### src/rtl/writeback_arbiter.sv
// Register-file writeback arbiter: ALU results always win, and long-latency results
// either bypass straight to the write port or wait in a small FIFO.
module writeback_arbiter #(
    parameter int DEPTH        = 2,
    parameter int STARVE_LIMIT = 4
) (
    input  logic        clk,
    input  logic        reset,
    input  logic        alu_valid,
    input  logic [4:0]  alu_rd,
    input  logic [31:0] alu_data,
    input  logic        mem_valid,
    input  logic [4:0]  mem_rd,
    input  logic [31:0] mem_data,
    output logic        mem_ready,
    output logic        wb_we,
    output logic [4:0]  wb_rd,
    output logic [31:0] wb_data,
    output logic        stall_alu,
    output logic [31:0] pend_mask
);
    localparam int         PTR_W = (DEPTH > 1) ? $clog2(DEPTH) : 1;
    localparam int         CNT_W = $clog2(DEPTH + 1);
    localparam logic [2:0] LIMIT = 3'(STARVE_LIMIT);

    logic [4:0]       fifo_rd   [DEPTH];
    logic [31:0]      fifo_data [DEPTH];
    logic [DEPTH-1:0] slot_valid;
    logic [PTR_W-1:0] rd_ptr;
    logic [PTR_W-1:0] wr_ptr;
    logic [CNT_W-1:0] count;
    logic [2:0]       starve_cnt;
    logic [2:0]       starve_nxt;
    logic             fifo_empty;
    logic             pop;
    logic             bypass;
    logic             push;

    function automatic logic [PTR_W-1:0] ptr_inc(input logic [PTR_W-1:0] p);
        return (p == PTR_W'(DEPTH - 1)) ? '0 : p + PTR_W'(1);
    endfunction

    assign fifo_empty = (count == '0);
    assign mem_ready  = (count < CNT_W'(DEPTH));
    assign pop        = !alu_valid && !fifo_empty;
    assign bypass     = !alu_valid && fifo_empty && mem_valid;
    assign push       = mem_valid && mem_ready && !bypass;

    // The starvation counter only runs while the ALU is blocking a waiting entry.
    always_comb begin
        starve_nxt = starve_cnt;
        if (pop || fifo_empty)
            starve_nxt = '0;
        else if (alu_valid && starve_cnt != 3'd7)
            starve_nxt = starve_cnt + 3'd1;
    end

    // Slot-valid bits make the pending mask a simple OR over occupied slots.
    always_comb begin
        pend_mask = '0;
        for (int i = 0; i < DEPTH; i++)
            if (slot_valid[i])
                pend_mask[fifo_rd[i]] = 1'b1;
    end

    always_ff @(posedge clk) begin
        if (push) begin
            fifo_rd[wr_ptr]   <= mem_rd;
            fifo_data[wr_ptr] <= mem_data;
        end
    end

    always_ff @(posedge clk or negedge reset) begin
        if (!reset) begin
            rd_ptr     <= '0;
            wr_ptr     <= '0;
            count      <= '0;
            slot_valid <= '0;
            starve_cnt <= '0;
            stall_alu  <= 1'b0;
        end else begin
            if (pop) begin
                rd_ptr             <= ptr_inc(rd_ptr);
                slot_valid[rd_ptr] <= 1'b0;
            end
            if (push) begin
                wr_ptr             <= ptr_inc(wr_ptr);
                slot_valid[wr_ptr] <= 1'b1;
            end
            case ({push, pop})
                2'b10:   count <= count + CNT_W'(1);
                2'b01:   count <= count - CNT_W'(1);
                default: count <= count;
            endcase
            starve_cnt <= starve_nxt;
            stall_alu  <= (starve_nxt >= LIMIT);
        end
    end

    // Writes to x0 still consume their turn but never assert the write enable.
    always_ff @(posedge clk or negedge reset) begin
        if (!reset) begin
            wb_we   <= 1'b0;
            wb_rd   <= '0;
            wb_data <= '0;
        end else if (alu_valid) begin
            wb_we   <= (alu_rd != 5'd0);
            wb_rd   <= alu_rd;
            wb_data <= alu_data;
        end else if (pop) begin
            wb_we   <= (fifo_rd[rd_ptr] != 5'd0);
            wb_rd   <= fifo_rd[rd_ptr];
            wb_data <= fifo_data[rd_ptr];
        end else if (bypass) begin
            wb_we   <= (mem_rd != 5'd0);
            wb_rd   <= mem_rd;
            wb_data <= mem_data;
        end else begin
            wb_we   <= 1'b0;
        end
    end
endmodule

### config.mk
export PLATFORM = asap7
export DESIGN_NAME = writeback_arbiter
export DESIGN_NICKNAME = d
export VERILOG_FILES = /design/src/rtl/writeback_arbiter.sv
export SDC_FILE = /design/constraint.sdc
export NUM_CORES = 1
export LEC_CHECK = 0
export ABC_AREA = 1
export BUFFER_PORTS_ARGS = -buffer_cell BUFx2_ASAP7_75t_R
export CAP_MARGIN = 40
export CORE_UTILIZATION = 25
export CORNER = TC
export DETAILED_ROUTE_END_ITERATION = 10
export GPL_TIMING_DRIVEN = 0
export PLACE_DENSITY = 0.51
export SYNTH_ARGS = -nofsm -noshare
export SYNTH_HDL_FRONTEND = slang
export SYNTH_SLANG_ARGS = --single-unit
### constraint.sdc
# times in ps, capacitances in fF
create_clock -name clk -period 257 [get_ports clk]
set_clock_uncertainty 20 [all_clocks]
set_input_delay 25.7 -clock clk [delete_from_list [all_inputs] [get_ports clk]]
set_output_delay 25.7 -clock clk [all_outputs]
set_load 0.5 [all_outputs]
==> reports/results.ini, run 1 <==
[clocking]
clock_latency_ps=84
ctsHtreeMaxLevel=4
tritoncts_clock_tree=built
clk_transition_reported_paths_ps=15
maximum_number_of_buffers_from_clock_root_to_sink=2
cts.root.buffer_cell=BUFx4
number_of_clock_buffers_inserted_by_tritoncts=17
cts_sinks=121

[timing]
grt_setup_unrepaired=yes
hold_viol_final=0
max_freq_ghz=3.318
finalSetupViolCount=143
period_needed_ps=301.4
max-slew-margin-rel_pct=48.01
hold_slack_ps=4.536
fin_tns_setup_ps=-3215
final_report_max_slew_violation_count=0
worst_slew_pin_slew_ps=166.4
post-route-worst-setup-slack_ps=-44.41
final.period_utilization_pct=117.3

[min_path]
holdCritStartpoint=mem_rd[4]
hold_path_class=input port to flop

[floorplan]
boundaryPins=150
die_h_um=21.83
die_span_x_um=21.83
start_util_pct=25.23
std_cell_rows=73
fp.dieArea_um2=476.4
placeableCoreArea_um2=389.5

[setup_path]
cp_num_buf_inv=2
cp_slowest_cell=DFFASRHQNx1
arrival_ps=256
cp_cell_sequence=INVx2, AND3x4, AO22x1, BUFx3
critPathMaxStageDelay_ps=69
criticalPathCategory=flop to primary output
critical_path.reg2reg.startpoint=count[1]
timing.critical_path.from=slot_valid[0]
crit_required_ps=211
crit_path_start_kind=flop
worstPathMaxFanout=8
worstSetupEndpointType=primary output
worst_path_dominant_cell_family=flip-flops

[global_routing]
grt_pass1_vias=8816
grt_max_degree=48
globalRouteOverflowTotal=0
grt_first_pass_wirelength_um=4841
grt_usage_pct=8.244

[synthesis]
syn_area_per_cell_um2=0.1280
synthDistinctLibCells=27
synth.yosys.seq_area_share_pct=40.09
synthesis.yosys.warnings=1
synth_cells=768
synth_top_area_share_pct=21.96
synth_area_leaders=DFFHQNx1 (22%), DFFASRHQNx1 (18%), OAI21x1 (10%), AO21x1 (7.1%), NOR2x1 (6.9%)
synth_largest_area_cell=DFFHQNx1
synth-seq-cells=121
post_synth_instance_area_um2=98.27

[flow_run]
max_cap_viol_count=0

[detailed_routing]
drc=0
detail_route.wl_per_cell_um=2.154
ant_nets=0
first_iter_violations=110
postRouteWirelength_um=3270
drt_first_pass_iters=4
routed-via-count=9299
post_drt_via_cell_ratio=6.126

[pwr]
p_per_area_nw_per_um2=24970
vdd_ir_drop_max_mv=7.242
total_power_w=0.004030
leakage_nw=145.8

[status]
failed_checks=negative setup slack
status=finished, violations left

[layout]
final_nets=1437
drive_above_1_share_pct=53.50
antennaDiodeCount=0
area.growth.synth_to_final_pct=64.24
commonest_cells_after_routing_fill_and_taps_aside=BUFx2 (455), INVx1 (118), OAI21x1 (84)
mostFrequentLayoutCell=BUFx2

[placement]
port_buffers=149
dp.final_hpwl_um=2119
gp_congestion=0.5515

repair_timing:
action,4_1_cts,5_1_grt
pin swaps,29,24
hold buffers,242,78
endpoints found under the hold margin,162,87
setup endpoints to repair,149,148
cloned,16,0
resized for setup,243,41
setup buffers,43,5
registers in the layout, indices dropped and copies added (netlist names):
name and count:
starve_cnt 2, count 2, fifo_data 64, wb_we 1
stall_alu 1, wb_data 32, rd_ptr 1, slot_valid 2
wr_ptr 1, fifo_rd 10, wb_rd 5
metal layers:
metal | vias to the layer above | routed length, um | GRT usage, %
M7 | - | 0 | 0
M6 | 0 | 0 | 0
M5 | 0 | 81 | 1.861
M4 | 99 | 186 | 1.960
M3 | 412 | 1660 | 17.33
M2 | 5120 | 1341 | 18.77
M1 | 3668 | - | -
path summary, 6_finish.rpt:
path	cells after the start	slack, ps	to
setup / recovery	4	-44	pend_mask[28]
min in group asynchronous	6	14	wb_data[0]
hold / removal	6	5	wb_rd[4]
max in group asynchronous	6	145	wb_rd[3]
hold reg to reg	1	38	wb_data[17]
setup reg to reg	8	-31	fifo_data[0][7]
worst min-delay path, cell delays in order:
cell     delay (ps)
BUFx2            15
BUFx2            17
BUFx2            17
INVx1            15
AO21x1           23
AOI22x1          10
where the power goes:
group,internal (W),switching [W],total (W)
Combinational,0.00104,0.00117,0.00221
Clock,0.000427,0.000238,0.000665
Sequential,0.00102,0.000135,0.00116
Total,0.00249,0.00154,0.00403
synth_stat cells:
master / instances
AND2x2: 4
NOR2x1: 78
AOI21x1: 56
OA211x2: 1
INVx1: 130
DFFASRHQNx1: 47
NAND3x1: 1
AO22x1: 32
OR3x1: 1
NAND2x1: 52
BUFx4f: 2
AO21x1: 80
OAI22x1: 1
AND3x1: 25
NOR2x2: 2
BUFx3: 9
OAI21x1: 84
DFFHQNx1: 74
AOI22x1: 35
INVx2: 1
OR2x2: 1
OA21x2: 10
BUFx2: 33
TIEHIx1: 1
BUFx6f: 1
NAND2x2: 4
XOR2x2: 3
logic make-up after synthesis:
| group | count (synthesis) | synth area share [%] |
|---|---|---|
| AOI/OAI and AO/OA | 299 | 34.51 |
| xor gates and xnor gates | 3 | 0.4896 |
| buffers and inverters | 176 | 9.481 |
| DFF | 121 | 40.09 |
| other | 1 | 0.04451 |
| and+or+nand+nor | 168 | 15.39 |
per-stage QoR:
| stage | setup slack [ps] | instances | instance area (um^2) | utilization, % |
|---|---|---|---|---|
| floorplan | -17.68 | 814 | 101.1 | - |
| CTS | -45.30 | 1440 | 154.7 | 39.72 |
| finish | -44.41 | 1518 | 161.4 | 41.43 |
| detailed placement | -57.95 | 1109 | 116.2 | 29.83 |
| global placement | -56.35 | 1109 | 116.2 | 29.83 |
| global route | -54.55 | 1518 | 161.4 | 41.43 |
area by class of cell:
type / count / area [um^2]
fillers: 1977 / 228.1
multi-input cells: 470 / 54.25
repair buffers: 529 / 43.70
flip-flops and latches: 121 / 39.41
inverters: 131 / 6.080
plain buffers: 42 / 6.051
clock buffers: 29 / 5.380
well taps: 146 / 4.257
tie cells: 47 / 2.056
clock inverters: 3 / 0.2187
Note: power is estimated with default switching activity, not from simulation.
==> run 2: changes to the inputs <==
- PLACE_DENSITY: 0.51 -> unset
==> reports/results.ini, run 2 (synthesis gave the netlist of run 1 again) <==
[clocking]
cts_sinks=121  ; unchanged
tritoncts_clock_tree=built
ctsHtreeMaxLevel=4  ; unchanged
number_of_clock_buffers_inserted_by_tritoncts=17  ; unchanged
cts.root.buffer_cell=BUFx4
maximum_number_of_buffers_from_clock_root_to_sink=2  ; unchanged
clk_transition_reported_paths_ps=15  ; about the same
clock_latency_ps=85  ; about the same

[timing]
hold_viol_final=0  ; unchanged
final_report_max_slew_violation_count=0  ; unchanged
worst_slew_pin_slew_ps=241.0  ; +74.62 ps
post-route-worst-setup-slack_ps=-45.92  ; -1.504 ps
final.period_utilization_pct=117.9  ; +0.59 points
period_needed_ps=302.9  ; +1.503 ps
grt_setup_unrepaired=yes
finalSetupViolCount=144  ; +0.70%
max_freq_ghz=3.301  ; -0.50%
max-slew-margin-rel_pct=24.70  ; -23 points

[setup_path]
crit_required_ps=211  ; about the same
rr_endpoint=fifo_rd[0][2]
worstPathMaxFanout=5  ; -3
worstSetupEndpointType=primary output
r2r_setup_slack_ps=-34  ; -3 ps
r2r.worst_path.cells=10  ; +2
crit_path_start_kind=flop
arrival_ps=257  ; +2 ps
critical_path.reg2reg.startpoint=count[1]
criticalPathCategory=flop to primary output

[detailed_routing]
first_iter_violations=89  ; -19%
detail_route.wl_per_cell_um=2.176  ; +1.0%
routed-via-count=9430  ; +1.4%
drc=0  ; unchanged
postRouteWirelength_um=3299  ; +0.89%
ant_nets=0  ; unchanged
drt_first_pass_iters=4  ; unchanged
post_drt_via_cell_ratio=6.220  ; +1.5%

[layout]
largest_register_ffs=64  ; unchanged
mostFrequentLayoutCell=BUFx2
area.growth.synth_to_final_pct=65.49
postLayoutCoreUtil_pct=41.75  ; +0.31 points
multi_input_gate_area_in_the_final_layout_um2=54.22  ; about the same
drive_above_1_share_pct=53.58  ; +0.078 points
final_nets=1435  ; -0.14%
commonest_cells_after_routing_fill_and_taps_aside=BUFx2 (447), INVx1 (117), OAI21x1 (84)
biggest_regs=fifo_data x64, wb_data x32, fifo_rd x10
seq_area_um2=39.42  ; about the same
antennaDiodeCount=0  ; unchanged
fillers=1837  ; -7.1%
registers.top_by_ff_count=fifo_data

[floorplan]
die_h_um=21.83  ; unchanged
placeableCoreArea_um2=389.5  ; unchanged
fp.dieArea_um2=476.4  ; unchanged
std_cell_rows=73  ; unchanged
die_span_x_um=21.83  ; unchanged
start_util_pct=25.23  ; unchanged
boundaryPins=150  ; unchanged

[min_path]
hold_path_class=input port to async pin

[global_routing]
global_route.peak_usage_layer=M2
globalRouteOverflowTotal=0  ; unchanged
global_route_track_usage_on_m2_pct=18.46  ; -0.31 points
grt_first_pass_wirelength_um=4783  ; -1.2%
grt_usage_pct=8.107  ; -0.14 points
grt_max_degree=48  ; unchanged
grt_util_m3_pct=17.11  ; -0.22 points
grt_pass1_vias=8782  ; -0.39%
grt_use_m4_pct=1.887  ; -0.073 points

[pwr]
clock_power_share_pct=16.2  ; -0.3 points
pwr-share-seq_pct=28.4  ; -0.4 points
switchingPower_w=0.001594  ; +3.5%
p_per_area_nw_per_um2=25080  ; +0.44%
vdd_ir_drop_max_mv=7.447  ; +2.8%
power.combinational.fraction_pct=55.4  ; +0.7 points
leakage_nw=150.0  ; +2.9%
sw_frac_of_total_pct=39.08  ; +0.88 points
power.internal_w=0.002485  ; -0.24%

[status]
failed_checks=negative setup slack
status=finished, violations left

[placement]
gp_congestion=0.5397  ; -2.1%
dp.final_hpwl_um=2081  ; -1.8%
pre_cts_slack_ps=-59.82  ; -1.876 ps
port_buffers=149  ; unchanged

[flow_run]
max_cap_viol_count=0  ; unchanged

## run 2: cell count changes in the layout (fill, tap and decap cells not counted), moves of 4 or more
cell and delta:
AO22x1 -7, AO22x2 +7, BUFx10 -4, BUFx12f +8, BUFx2 -8, NAND2x1 +5, NAND2x2 -4
## run 2: area by class of cell
type	count	share of cell area, %
Multi-Input combinational cell	471	33.34
Timing Repair Buffer	524	26.88
Sequential cell	121	24.24
Buffer	44	4.384
Inverter	131	3.748
Clock buffer	21	2.806
Tap cell	146	2.618
Tie cell	47	1.264
Clock inverter	11	0.7172
## run 2: what timing repair did
item / CTS / global route
hold buffers: 241 / 74
gates cloned: 16 / 3
gates resized for setup: 216 / 88
setup buffers: 42 / 6
pin swaps: 24 / 28
hold endpoints to repair: 162 / 35
setup endpoints to repair: 149 / 147
## run 2: critical path, cell delays in order, from the launching register on
cell and delay (ps):
DFFHQNx2 63, INVx2 23, AND3x1 40, AO22x2 30
BUFx3 16
## run 2: worst max-delay path by stage
stage	startpoint	endpoint	slack, ps	cells after the start
6_report	fifo_rd[0][4]	pend_mask[19]	-46	4
5_1_grt	slot_valid[1]	pend_mask[20]	-57	4
4_1_cts	slot_valid[1]	pend_mask[31]	-47	4
3_5_place_dp	count[1]	wb_data[17]	-60	6
3_3_place_gp	count[1]	wb_data[17]	-58	6
2_1_floorplan	count[1]	wb_data[17]	-18	6
## run 2: power groups by stage
stage | Sequential, W | Combinational [W] | Clock (W)
after floorplan | 0.00117 | 0.00129 | 0
after global placement | 0.00119 | 0.00162 | 0
after detailed placement | 0.00119 | 0.00163 | 0
after CTS | 0.00116 | 0.00213 | 0.000667
after global routing | 0.00117 | 0.00236 | 0.000684
final | 0.00116 | 0.00226 | 0.000661
## run 2: routing by layer
layer,up-vias,wire length (um)
M6,0,0
M1,3665,-
M2,5160,1311
M4,92,257
M3,513,1647
M7,-,0
M5,0,82
## run 2: through the flow
stage	hold slack [ps]	area [um^2]	setup TNS, ps	total power [W]	instances
detailed placement	32.12	116.2	-4547	0.002826	1109
CTS	-58.75	153.7	-3222	0.003952	1439
floorplan	-15.46	101.1	-1417	0.002459	814
global placement	32.02	116.2	-4382	0.002810	1109
finish	0.5629	162.6	-3453	0.004079	1516
global route	2.165	162.6	-4621	0.004215	1516
==> run 3: changes to the inputs <==
- SETUP_SLACK_MARGIN: unset -> 2.0
- clock period: 257 -> 385 ps (I/O delays scaled with it)
==> reports/results.ini, run 3 (synthesis gave the netlist of run 1 again) <==
[status]
status=finished, violations left
failed_checks=negative hold slack

[detailed_routing]
wl_m4_um=241  ; -6.2%
detail_route.wl_per_cell_um=2.188  ; +0.52%
first_iter_violations=112  ; +26%
m3_length_um=1496  ; -9.2%
ant_nets=0  ; unchanged
wirelength_m2_um=1223  ; -6.7%
routed-via-count=8878  ; -5.9%
post_drt_via_cell_ratio=6.355  ; +2.2%
drc=0  ; unchanged
postRouteWirelength_um=3056  ; -7.4%
drt_first_pass_iters=4  ; unchanged

[setup_path]
cpMostUsedCell=BUFx2
crit_path_start_kind=flop
cp_slowest_cell=DFFASRHQNx1
r2r_setup_slack_ps=32  ; +66 ps
arrival_ps=403  ; +145 ps
worstSetupEndpointType=flop
rr_endpoint=wb_data[17]
r2r.worst_path.cells=8  ; -2
crit_required_ps=435  ; +223 ps
cp_num_buf_inv=4  ; +2
worstPathMaxFanout=10  ; +5
critical_path.reg2reg.startpoint=count[1]
cp_cell_sequence=NAND2x2, NOR2x2, INVx1, BUFx2, OAI21x1, BUFx2, OAI22x1, BUFx2
critPathMaxStageDelay_ps=88  ; +24 ps
criticalPathCategory=flop to flop
worst_path_dominant_cell_family=buffers and inverters

[clocking]
postCtsSetupBuffers=0  ; -100%
tritoncts_clock_tree=built
clk_transition_reported_paths_ps=16  ; about the same
number_of_clock_buffers_inserted_by_tritoncts=17  ; unchanged
maximum_number_of_buffers_from_clock_root_to_sink=2  ; unchanged
ctsHtreeMaxLevel=4  ; unchanged
cts.root.buffer_cell=BUFx4
cts_sinks=121  ; unchanged
clock_latency_ps=86  ; about the same

[floorplan]
placeableCoreArea_um2=389.5  ; unchanged
start_util_pct=25.23  ; unchanged
std_cell_rows=73  ; unchanged
boundaryPins=150  ; unchanged
die_h_um=21.83  ; unchanged
die_span_x_um=21.83  ; unchanged
fp.dieArea_um2=476.4  ; unchanged

[global_routing]
grt_usage_pct=7.760  ; -0.35 points
globalRouteOverflowTotal=0  ; unchanged
grt_max_degree=48  ; unchanged
grt_first_pass_wirelength_um=4562  ; -4.6%
grt_pass1_vias=8308  ; -5.4%

[layout]
registers.top_by_ff_count=fifo_data
final_nets=1316  ; -8.3%
fillers=1988  ; +8.2%
final_design_area_no_fill_um2=140.1  ; -14%
largest_register_ffs=64  ; unchanged
commonest_cells_after_routing_fill_and_taps_aside=BUFx2 (438), INVx1 (130), OAI21x1 (84)
area.growth.synth_to_final_pct=42.52
drive_above_1_share_pct=40.61  ; -13 points
postLayoutCoreUtil_pct=35.95  ; -5.8 points
biggest_regs=fifo_data x64, wb_data x32, fifo_rd x10
antennaDiodeCount=0  ; unchanged
mostFrequentLayoutCell=BUFx2

[timing]
hold_slack_ps=-0.6653  ; -1.228 ps
final_report_max_slew_violation_count=0  ; unchanged
max_freq_ghz=2.833
fin_tns_setup_ps=0  ; +3453 ps
period_needed_ps=353.0
grt_setup_unrepaired=no
finalSetupViolCount=0  ; -100%
max-slew-margin-rel_pct=23.95  ; -0.75 points
hold_viol_final=2  ; +2
final.period_utilization_pct=91.69
worst_slew_pin_slew_ps=243.4  ; +2.388 ps

[placement]
dp.final_hpwl_um=2172  ; +4.3%
postPlaceCellArea_um2=115.4  ; -0.68%
gp_congestion=0.5558  ; +3.0%
port_buffers=149  ; unchanged

[pwr]
leakage_nw=108.6  ; -28%
vdd_ir_drop_max_mv=4.270  ; -43%
p_per_area_nw_per_um2=17460  ; -30%
total_power_w=0.002445  ; -40%

[flow_run]
max_cap_viol_count=0  ; unchanged

[min_path]
hold_path_class=input port to async pin

run 3: cell count changes in the layout (fill, tap and decap cells not counted), moves of 28 or more:
cell	before	now
BUFx3	57	9
BUFx12f	34	0
NAND2x2	35	4
NAND2x1	22	52
AO22x1	3	32
AO22x2	29	0
BUFx6f	29	1
run 3: routing by layer:
| metal | track usage (%) | share of wire, % |
|---|---|---|
| M7 | 0 | 0 |
| M6 | 0 | 0 |
| M5 | 2.172 | 3.1 |
| M4 | 2.171 | 7.9 |
| M3 | 15.59 | 49 |
| M2 | 17.82 | 40 |
run 3: power breakdown:
group          switching, W  internal (W)
combinational      0.000673      0.000518
clock              0.000168      0.000303
sequential         0.000100      0.000683
total              0.000941       0.00150
run 3: area by class of cell:
class,count,area [um^2],area share [%]
plain buffers,45,3.572,2.550
clock buffers,26,5.497,3.925
clock inverters,6,0.4957,0.3539
inverters,131,5.745,4.102
multi-input cells,470,49.51,35.35
flip-flops and latches,121,39.40,28.13
well taps,146,4.257,3.040
tie cells,47,2.056,1.468
repair buffers,405,29.52,21.08
run 3: timing repair:
| action | 4_1_cts | 5_1_grt |
|---|---|---|
| hold buffers | 230 | 26 |
| endpoints found under the hold margin | 161 | 66 |
| resized for setup | 0 | 0 |
run 3: how the worst max path moves through the flow:
stage | depth (start not counted) | slack (ps) | startpoint | end
floorplan | 7 | 102 | count[1] | fifo_data[0][23]
global placement | 6 | 69 | count[1] | wb_data[17]
detailed placement | 6 | 68 | count[1] | wb_data[17]
CTS | 8 | 34 | count[1] | wb_data[17]
global route | 8 | 21 | count[1] | wb_data[17]
finish | 8 | 32 | count[1] | wb_data[17]
run 3: per-stage QoR:
stage,setup slack (ps),std cells
6_report,32.00,1397
5_1_grt,20.51,1397
4_1_cts,34.39,1371
3_3_place_gp,68.53,1109
2_1_floorplan,101.6,814
3_5_place_dp,68.17,1109
